--- config.mk ---
export PLATFORM = asap7
export DESIGN_NAME = pipe_skid_stage
export DESIGN_NICKNAME = d
export VERILOG_FILES = /design/src/rtl/pipe_skid_stage.sv
export SDC_FILE = /design/constraint.sdc
export NUM_CORES = 1
export LEC_CHECK = 0
export ABC_AREA = 1
export BUFFER_PORTS_ARGS = -buffer_cell BUFx2_ASAP7_75t_R
export CORE_MARGIN = 3
export CORE_UTILIZATION = 45
export CORNER = BC
export CTS_BUF_LIST = BUFx16f_ASAP7_75t_R
export DETAILED_ROUTE_END_ITERATION = 8
export PLACE_DENSITY_LB_ADDON = 0.2
export SYNTH_ARGS = -nofsm -noshare
export SYNTH_HDL_FRONTEND = slang
export SYNTH_SLANG_ARGS = --single-unit
--- constraint.sdc ---
# times in ps, capacitances in fF
create_clock -name i_clk -period 497 [get_ports i_clk]
set_input_delay 99.4 -clock i_clk [delete_from_list [all_inputs] [get_ports i_clk]]
set_output_delay 99.4 -clock i_clk [all_outputs]
set_load 1 [all_outputs]
--- src/rtl/pipe_skid_stage.sv ---
// ---------------------------------------------------------------------------
// pipe_skid_stage
//
// Pipeline stage register with a valid/ready handshake. It has an optional
// one-entry skid buffer, synchronous flush and bubble insertion, and a
// saturating stall-cycle counter. Use it between adjacent pipeline stages,
// with the stage payload packed into one vector.
//
// Parameters:
//   DATA_W  payload width (1..256)
//   BUBBLE  payload presented/stored while no valid entry is held (NOP)
//   SKID_EN 1 = main + skid entry, registered in-ready
//           0 = single register, combinational in-ready
//   CNT_W   width of the stall counter
//
// Ports:
//   i_clk        clock, rising edge
//   i_rst        synchronous active-high reset
//   i_flush      synchronous kill of all held entries
//   i_cnt_clr    synchronous clear of the stall counter
//   i_in_valid   upstream payload valid
//   o_in_ready   stage accepts the upstream payload this cycle
//   i_in_data    upstream payload
//   o_out_valid  stage presents a valid payload
//   i_out_ready  downstream accepts this cycle
//   o_out_data   presented payload (BUBBLE when not valid)
//   o_occ        number of held entries (0..2)
//   o_stall_cnt  cycles a valid entry was held back by downstream
// ---------------------------------------------------------------------------
module pipe_skid_stage #(
    parameter int unsigned       DATA_W  = 32,
    parameter logic [DATA_W-1:0] BUBBLE  = {DATA_W{1'b0}},
    parameter int unsigned       SKID_EN = 1,
    parameter int unsigned       CNT_W   = 16
) (
    input  logic              i_clk,
    input  logic              i_rst,
    input  logic              i_flush,
    input  logic              i_cnt_clr,
    input  logic              i_in_valid,
    output logic              o_in_ready,
    input  logic [DATA_W-1:0] i_in_data,
    output logic              o_out_valid,
    input  logic              i_out_ready,
    output logic [DATA_W-1:0] o_out_data,
    output logic [1:0]        o_occ,
    output logic [CNT_W-1:0]  o_stall_cnt
);

    localparam bit              LP_SKID    = (SKID_EN != 0);
    localparam logic [CNT_W-1:0] LP_CNT_MAX = {CNT_W{1'b1}};

    // Storage: main entry is always the one presented downstream; the skid
    // entry only ever holds the payload accepted behind it.
    logic              r_m_vld;
    logic [DATA_W-1:0] r_m_dat;
    logic              r_s_vld;
    logic [DATA_W-1:0] r_s_dat;
    logic [CNT_W-1:0]  r_stall_cnt;

    logic              w_in_ready;
    logic              w_out_valid;
    logic              w_in_fire;
    logic              w_out_fire;
    logic              w_m_vld_nxt;
    logic [DATA_W-1:0] w_m_dat_nxt;
    logic              w_s_vld_nxt;
    logic [DATA_W-1:0] w_s_dat_nxt;
    logic [CNT_W-1:0]  w_cnt_nxt;

    // Handshake: in skid mode in-ready depends only on state and flush, so
    // downstream ready never propagates combinationally upstream.
    always_comb begin
        w_in_ready = 1'b0;
        if (LP_SKID) begin
            w_in_ready = ~r_s_vld & ~i_flush;
        end else begin
            w_in_ready = (~r_m_vld | i_out_ready) & ~i_flush;
        end
        w_out_valid = r_m_vld & ~i_flush;
        w_in_fire   = i_in_valid & w_in_ready;
        w_out_fire  = w_out_valid & i_out_ready;
    end

    // Next-state for the main and skid entries.
    always_comb begin
        w_m_vld_nxt = r_m_vld;
        w_m_dat_nxt = r_m_dat;
        w_s_vld_nxt = r_s_vld;
        w_s_dat_nxt = r_s_dat;
        if (i_flush) begin
            w_m_vld_nxt = 1'b0;
            w_m_dat_nxt = BUBBLE;
            w_s_vld_nxt = 1'b0;
            w_s_dat_nxt = BUBBLE;
        end else if (!r_m_vld) begin
            // Empty stage: a new payload goes straight into main.
            if (w_in_fire) begin
                w_m_vld_nxt = 1'b1;
                w_m_dat_nxt = i_in_data;
            end else begin
                w_m_dat_nxt = BUBBLE;
            end
        end else if (w_out_fire) begin
            if (r_s_vld) begin
                // Skid drains into main; in-ready was low, so no new payload.
                w_m_vld_nxt = 1'b1;
                w_m_dat_nxt = r_s_dat;
                w_s_vld_nxt = 1'b0;
                w_s_dat_nxt = BUBBLE;
            end else if (w_in_fire) begin
                w_m_vld_nxt = 1'b1;
                w_m_dat_nxt = i_in_data;
            end else begin
                w_m_vld_nxt = 1'b0;
                w_m_dat_nxt = BUBBLE;
            end
        end else if (w_in_fire && LP_SKID) begin
            // Main is stalled: the newly accepted payload waits in skid.
            w_s_vld_nxt = 1'b1;
            w_s_dat_nxt = i_in_data;
        end else begin
            w_m_vld_nxt = r_m_vld;
        end
    end

    // Stall counter next value: clear wins over increment; saturates.
    always_comb begin
        w_cnt_nxt = r_stall_cnt;
        if (i_cnt_clr) begin
            w_cnt_nxt = {CNT_W{1'b0}};
        end else if (r_m_vld && !i_out_ready && !i_flush && (r_stall_cnt != LP_CNT_MAX)) begin
            w_cnt_nxt = r_stall_cnt + {{(CNT_W-1){1'b0}}, 1'b1};
        end else begin
            w_cnt_nxt = r_stall_cnt;
        end
    end

    // State registers with synchronous reset.
    always_ff @(posedge i_clk) begin
        if (i_rst) begin
            r_m_vld     <= 1'b0;
            r_m_dat     <= BUBBLE;
            r_s_vld     <= 1'b0;
            r_s_dat     <= BUBBLE;
            r_stall_cnt <= {CNT_W{1'b0}};
        end else begin
            r_m_vld     <= w_m_vld_nxt;
            r_m_dat     <= w_m_dat_nxt;
            r_s_vld     <= w_s_vld_nxt;
            r_s_dat     <= w_s_dat_nxt;
            r_stall_cnt <= w_cnt_nxt;
        end
    end

    // Output drive.
    always_comb begin
        o_in_ready  = w_in_ready;
        o_out_valid = w_out_valid;
        o_out_data  = r_m_vld ? r_m_dat : BUBBLE;
        o_occ       = {1'b0, r_m_vld} + {1'b0, r_s_vld};
        o_stall_cnt = r_stall_cnt;
    end

endmodule

==> flow_summary.toml, run 1 <==
[routing]
final_antenna_net_count = 0
vias = 4455
routed_via_density = 6.28
dr.pass1.iters = 4
finalWirelength_mm = 1.39
wl_per_cell_um = 1.96
drc = 0
drt_iter0_markers = 65

[pwr]
power_switching_w = 0.000136
power_density_mw_per_mm2 = 7670
swShare = 0.234
pwr-share-seq = 0.443
power.share.clock = 0.470
ir_drop_uv = 2640
p_leak_nw = 46.3
combPwrFrac = 0.086
p_total_w = 0.000581
p_int_w = 0.000445

[floorplan]
initial_core_util = 0.463
boundaryPins = 90
die_h_um = 18.2
die_area_um2 = 330
core-area_um2 = 144
die_w_um = 18.2
row_count = 44

[placed_design]
dpl-instance-area_um2 = 72.4
place_inst = 693
dp_hpwl_mm = 1.01
numPortBuffers = 89
place_ws_ps = 196
gp_congestion = 0.514

[worst_setup_path]
cpPeakStageDelay_ps = 47
cp_max_fo = 36
cp.arrival_ps = 187
worstSetupEndpointType = "output pin"
r2r_start = "r_m_vld$_SDFF_PP0_"
cpMaxStageDelayCell = "BUFx3"
r2r_cells = 6
worstPathRequired_ps = 398
critPathLaunchType = "flop"
rrSetupSlack_ps = 216
r2r_end = "r_s_dat[15]$_SDFFE_PP0P_"
worstPathCellList = "BUFx3, NOR2x1, BUFx2"
critPathKind = "reg2out"

[sta]
finalSetupTns_ps = 0
hold_violations = 0
setup_ws_ps = 211
fin_crit_sh = 0.575
finalSetupViolCount = 0
rsz0062_at_grt = "no"
finClkSkew_ps = 3.20
worstMarginPinSlew_ps = 240
max_freq_mhz = 3500
slew_violations = 0
slew_headroom = 0.250
layout_min_cycle_time_ps = 286

[logic_synthesis]
syn-num-nets = 582
yosys_warnings = 1
netlist.area_leader.share = 0.359
synthMostInstantiatedCell = "NAND2x1"
synth_area_leader_cell = "DFFHQNx1"
synthTopCellsByCount = "NAND2x1, DFFHQNx1, AOI21x1"
ys_seq_area_frac = 0.359
syn_inst = 544
ys_async_sr_fraction = 0
synthesis.area_um2 = 66.5
synth.distinct_cells = 25
syn_avg_cell_area_um2 = 0.122
synth_area_leaders = "DFFHQNx1, AOI21x1, NAND2x1, NOR2x1, OA21x2"
synth-main-ff-cell = "DFFHQNx1"
synth_seq_cells = 82

[clocking]
cts.repair_timing.setup_buffer_count = 0
cts.path.max_buffers = 2
cts.htree.levels = 3
cts_tree = "built"
root_buffer = "BUFx16f"
ctsResizeCount = 0
numCtsBuffers = 9
numClockSinks = 82
clk_pin_slew_ps = 9
holdBufCountCts = 0
insertion_delay_ps = 38

[finish]
final_nets = 654
fin_area_um2 = 75.7
diodes = 0
syn_to_final_growth_pct = 13.8
fin_cells = 709
drive_gt1_frac = 0.325

[global_routing]
grtUsagem3 = 0.0932
grt-busiest-layer = "M2"
grt_pass1_wl_mm = 2.16
grtUsagem4 = 0.0271
overflow = 0
grt_usage = 0.0517
grt_pass1_vias = 4184
m2_usage = 0.111
grt_max_degree = 65

[job]
max-cap-violations = 0

[status]
outcome = "complete, no violations"

[min_path]
hold_depth = 1
min_from = "o_stall_cnt[2]$_SDFFE_PP0P_"
hold_class = "reg2reg"
min_delay_worst_endpoint = "o_stall_cnt[2]$_SDFFE_PP0P_"
-- worst max-delay path: cells and delay by family (launching register included) --
kind,cells,cell delay [ps]
DFF,1,43
buffers and inverters,2,66
and+or+nand+nor,1,21
-- cells in the final DEF (no fill, tap or decap), types with 3 or more instances in the layout --
master and n:
AO21x1 37, OA21x2 35, INVx1 58, BUFx16f 9, OR2x2 33, NAND2x1 84
DFFHQNx1 82, NAND2x2 5, AND2x2 7, NOR2x1 64, INVx2 9, NOR2x2 6
AOI21x1 79, AND3x1 3, OAI21x1 9, BUFx2 89
-- cell families (layout without fill, tap and decap cells) --
group,after synthesis,in the layout,share of synthesized area
AOI/OAI and AO/OA,161,161,0.258
DFF,82,82,0.359
xor gates and xnor gates,2,2,0.00482
and+or+nand+nor,206,206,0.284
buffers and inverters,93,170,0.0940
-- worst max path at each step --
stage	from	end	slack (ps)
6_report	r_m_vld$_SDFF_PP0_	o_out_data[28]	211
5_1_grt	r_m_vld$_SDFF_PP0_	r_s_dat[11]$_SDFFE_PP0P_	202
4_1_cts	r_m_vld$_SDFF_PP0_	o_occ[0]	205
3_5_place_dp	i_flush	r_s_dat[28]$_SDFFE_PP0P_	196
3_3_place_gp	i_flush	r_s_dat[25]$_SDFFE_PP0P_	200
2_1_floorplan	i_flush	r_s_dat[0]$_SDFFE_PP0P_	284
-- state kept, by name, summed over array words and instances (netlist names) --
signal       flops
o_stall_cnt     16
r_s_dat         32
r_m_dat         32
r_s_vld          1
r_m_vld          1
-- power by group through the flow --
| stage | registers (W) | logic (W) | clock network, W |
|---|---|---|---|
| 4_1_cts | 0.000258 | 0.0000504 | 0.000276 |
| 5_1_grt | 0.000257 | 0.0000525 | 0.000283 |
| 6_report | 0.000257 | 0.0000501 | 0.000273 |
| 2_1_floorplan | 0.000263 | 0.0000406 | 0 |
| 3_5_place_dp | 0.000264 | 0.0000502 | 0 |
| 3_3_place_gp | 0.000264 | 0.0000499 | 0 |
-- metrics by stage --
stage                     hold WS [ps]   util
after floorplan                   38.9      -
after global routing              41.1  0.527
after detailed placement          40.4  0.504
final                             40.4  0.527
after CTS                         40.7  0.527
after global placement            39.8  0.504
-- area by class of cell --
type	instances	area, um^2
multi-input cells	369	36.4
inverters	63	2.93
clock inverters	7	0.379
repair buffers	91	6.66
flip-flops and latches	82	23.9
fillers	819	68.0
well taps	88	2.57
clock buffers	9	2.89
-- routing by layer --
layer,vias to the layer above,wire length [um]
M7,-,0
M6,0,0
M4,65,151
M3,195,606
M5,0,78
M2,2341,556
M1,1854,-
(Power assumes the default switching activity.)
==> inputs of run 2 (changes only) <==
clock period = 240 ps   (was 497 ps; I/O delays follow)
==> run 2 against run 1 <==
Effect of this change: register-to-register slack lost 180 ps; core utilization up 1.1 points; final area rose by 2.1%; sequential power is 110% higher; worst hold slack got worse by 2.1 ps; critical endpoint is now o_occ[0]; global-route usage grew 0.11 points; worst setup slack worse by 200 ps; via count rose by 1.2%; die area stayed put; flip-flop and latch count is the same.
==> flow_summary.toml, run 2 (synthesized netlist as in run 1, its figures left out) <==
[status]
outcome = "complete, no violations"

[worst_setup_path]
cpPeakStageDelay_ps = 53
worstPathCellList = "BUFx3, XOR2x2, BUFx2"
worstPathRequired_ps = 192
cp.arrival_ps = 179
critPathLaunchType = "flop"
worstSetupEndpointType = "output pin"
cp_max_fo = 20
cpMaxStageDelayCell = "DFFHQNx1"
critPathKind = "reg2out"

[clocking]
cts.path.max_buffers = 2
numClockSinks = 82
insertion_delay_ps = 37
cts.repair_timing.setup_buffer_count = 0
clk_pin_slew_ps = 9
ctsResizeCount = 0
holdBufCountCts = 0
cts_tree = "built"
numCtsBuffers = 9
root_buffer = "BUFx16f"
cts.htree.levels = 3

[sta]
finalSetupViolCount = 0
layout_min_cycle_time_ps = 227
finalSetupTns_ps = 0
slew_headroom = 0.716
setup_ws_ps = 13.1
slew_violations = 0
rsz0062_at_grt = "no"
holdWs_ps = 38.3
finClkSkew_ps = 2.90
max_freq_mhz = 4410
fin_crit_sh = 0.945
worstMarginPinSlew_ps = 90.9
hold_violations = 0

[finish]
final_common_cell = "BUFx2"
drive_gt1_frac = 0.340
final_cell_mix = "BUFx2, NAND2x1, DFFHQNx1"
final_nets = 668
fillers = 792
diodes = 0
syn_to_final_growth_pct = 16.1
fin_area_um2 = 77.3
fin_cells = 723

[min_path]
hold_class = "in2reg"

[floorplan]
die_w_um = 18.2
row_count = 44
initial_core_util = 0.463
boundaryPins = 90
core-area_um2 = 144
die_area_um2 = 330
die_h_um = 18.2

[routing]
finalWirelength_mm = 1.42
wl_per_cell_um = 1.97
dr.pass1.iters = 2
drc = 0
m2_length_um = 589
drt_iter0_markers = 70
routed_via_density = 6.24
dr_wl_m4_um = 144
routed.top_layer = "M5"
vias = 4508
final_antenna_net_count = 0
m3_length_um = 595

[pwr]
power.share.clock = 0.471
p_int_w = 0.000922
ir_drop_uv = 4500
combPwrFrac = 0.088
p_leak_nw = 48.5
swShare = 0.238
power_switching_w = 0.000288
pwr-share-seq = 0.441
power_density_mw_per_mm2 = 15600

[placed_design]
place_inst = 707
numPortBuffers = 89
dp_hpwl_mm = 1.08
place_ws_ps = 36.7
gp_congestion = 0.519
dpl-instance-area_um2 = 74.0

[global_routing]
grt_pass1_vias = 4416
grt_pass1_wl_mm = 2.22
overflow = 0
grt_max_degree = 34
grt_usage = 0.0529

[job]
max-cap-violations = 0
run 2: layout make-up:
class | count | area, um^2 | area share
Clock inverter | 7 | 0.379 | 0.00490
Timing Repair Buffer | 105 | 8.24 | 0.107
Inverter | 63 | 2.93 | 0.0379
Multi-Input combinational cell | 369 | 36.4 | 0.471
Tap cell | 88 | 2.57 | 0.0332
Sequential cell | 82 | 23.9 | 0.309
Clock buffer | 9 | 2.89 | 0.0374
run 2: power by group through the flow:
stage	sequential (W)	combinational (W)	clock [W]
2_1_floorplan	0.000546	0.0000841	0
3_3_place_gp	0.000547	0.000107	0
3_5_place_dp	0.000547	0.000107	0
4_1_cts	0.000534	0.000108	0.000570
5_1_grt	0.000533	0.000112	0.000588
6_report	0.000533	0.000107	0.000569
run 2: path summary, 6_finish.rpt:
kind	end	startpoint	cells past startpoint	slack, ps
setup / recovery	o_occ[0]	r_m_vld$_SDFF_PP0_	3	13
hold / removal	r_m_vld$_SDFF_PP0_	i_rst	3	38
setup reg to reg	r_s_dat[24]$_SDFFE_PP0P_	r_m_vld$_SDFF_PP0_	6	35
hold reg to reg	o_stall_cnt[15]$_SDFFE_PP0P_	o_stall_cnt[15]$_SDFFE_PP0P_	1	41
run 2: through the flow:
stage / util / power [W]
global route: 0.538 / 0.00123
detailed placement: 0.515 / 0.000654
floorplan: - / 0.000630
global placement: 0.515 / 0.000653
finish: 0.538 / 0.00121
CTS: 0.538 / 0.00121
run 2: per-layer routing:
metal	global-route usage	vias up
M1	-	1882
M2	0.116	2388
M3	0.0935	177
M5	0.0252	0
M7	0	-
M4	0.0250	61
M6	0	0
run 2: critical path: cells and delay by family (launching register included):
kind,cells,cell delay (ps)
xor gates and xnor gates,1,34
buffers and inverters,2,51
DFF,1,53
==> inputs of run 3 (changes only) <==
CORE_MARGIN = default   (was 3)
CORE_UTILIZATION = 52   (was 45)
==> run 3 against run 2 <==
Effect of this change: clock-buffer cell count did not move; clock skew shrank 0.57 ps; sequential share of layout area is 0.076 points higher; global-route usage up 3.4 points; clock power shrank 0.9%; critical path depth unchanged; highest routed layer unchanged; die area is 46% lower; maximum frequency is 4.1% higher; first-iteration DRC count grew 4.3%; sequential power about the same; worst setup slack improved by 8.9 ps; core utilization up 7.9 points.
==> flow_summary.toml, run 3 (synthesized netlist as in run 1, its figures left out) <==
[placed_design]
numPortBuffers = 89
place_inst = 700
place_ws_ps = 31.5
gp_congestion = 0.517
dp_hpwl_um = 873
dpl-instance-area_um2 = 73.9

[floorplan]
boundaryPins = 90
die_w_um = 13.3
die_h_um = 13.3
initial_core_util = 0.533
core-area_um2 = 125
die_area_um2 = 177
row_count = 41

[pwr]
pwr-share-seq = 0.443
p_int_w = 0.000921
power_switching_w = 0.000283
ir_drop_uv = 12600
combPwrFrac = 0.088
swShare = 0.235
power.share.clock = 0.468
p_leak_nw = 48.7
power_density_mw_per_mm2 = 15600

[min_path]
min_from = "i_rst"
hold_class = "in2reg"

[sta]
layout_min_cycle_time_ps = 218
rsz0062_at_grt = "no"
slew_headroom = 0.740
setup_ws_ps = 22.0
hold_violations = 0
fin_crit_sh = 0.908
max_freq_mhz = 4590
finalSetupViolCount = 0
finalSetupTns_ps = 0
worstMarginPinSlew_ps = 83.3
finClkSkew_ps = 2.33
slew_violations = 0

[worst_setup_path]
worstSetupEndpointType = "output pin"
rrSetupSlack_ps = 29
critPathLaunchType = "flop"
startpoint = "r_m_vld$_SDFF_PP0_"
cp.arrival_ps = 170
critPathKind = "reg2out"
cp_max_fo = 36
r2r_start = "r_m_vld$_SDFF_PP0_"
worstPathRequired_ps = 192

[routing]
drc = 0
vias = 4514
wl_per_cell_um = 1.71
routed_via_density = 6.31
drt_iter0_markers = 73
final_antenna_net_count = 0
finalWirelength_mm = 1.22
dr.pass1.iters = 2

[clocking]
numCtsBuffers = 9
numClockSinks = 82
cts.htree.levels = 3
root_buffer = "BUFx16f"
cts.repair_timing.setup_buffer_count = 0
clk_pin_slew_ps = 8
cts_tree = "built"
cts.path.max_buffers = 2
insertion_delay_ps = 38
ctsResizeCount = 0
holdBufCountCts = 0

[global_routing]
grt_pass1_wl_mm = 2.02
grt_max_degree = 37
overflow = 0
grt_usage = 0.0868
grt_pass1_vias = 4468

[finish]
fin_area_um2 = 77.1
multi_input_area_um2 = 36.4
fin_cells = 715
final_nets = 667
syn_to_final_growth_pct = 15.9
regArea_um2 = 23.9
final_cell_mix = "BUFx2, NAND2x1, DFFHQNx1"
final_common_cell = "BUFx2"
drive_gt1_frac = 0.340
fillers = 704
diodes = 0

[job]
max-cap-violations = 0

[status]
outcome = "complete, no violations"
## run 3: cell count changes in the layout (fill, tap and decap cells not counted)
| cell | previous run | this run |
|---|---|---|
| BUFx6f | 6 | 8 |
| INVx1 | 58 | 57 |
| BUFx3 | 10 | 7 |
## run 3: per-layer routing
metal | GRT usage | part of all wire | routed length, um | up-vias
M1 | - | - | - | 1879
M2 | 0.195 | 0.41 | 504 | 2367
M3 | 0.167 | 0.46 | 565 | 208
M4 | 0.0277 | 0.078 | 95 | 60
M5 | 0.0380 | 0.045 | 55 | 0
M6 | 0 | 0 | 0 | 0
M7 | 0 | 0 | 0 | -
## run 3: path summary, 6_finish.rpt
path	to	cells after the start
worst max-delay path	o_occ[0]	3
worst max register to register	r_s_dat[30]$_SDFFE_PP0P_	7
worst min-delay path	r_m_vld$_SDFF_PP0_	3
worst min register to register	o_stall_cnt[2]$_SDFFE_PP0P_	1
## run 3: power by group through the flow
stage	registers [W]	clock network, W	logic (W)
3_5_place_dp	0.000546	0	0.000107
5_1_grt	0.000533	0.000584	0.000111
4_1_cts	0.000534	0.000567	0.000107
6_report	0.000533	0.000564	0.000107
3_3_place_gp	0.000546	0	0.000106
2_1_floorplan	0.000546	0	0.0000841
## run 3: worst max-delay path, cell delays in order (launching register included)
cell and delay, ps:
DFFHQNx1 45, BUFx6f 34, XOR2x2 35, BUFx2 14
## run 3: stage by stage
step	util	hold slack, ps	power [W]
floorplan	-	38.9	0.000630
global placement	0.591	39.8	0.000653
detailed placement	0.591	40.0	0.000653
CTS	0.617	36.9	0.00121
global route	0.617	37.4	0.00123
finish	0.617	39.2	0.00120
## run 3: cell type report
class,instances,area share
Clock buffer,9,0.0374
Clock inverter,6,0.00435
Inverter,63,0.0380
Multi-Input combinational cell,369,0.472
Sequential cell,82,0.310
Tap cell,82,0.0310
Timing Repair Buffer,104,0.107
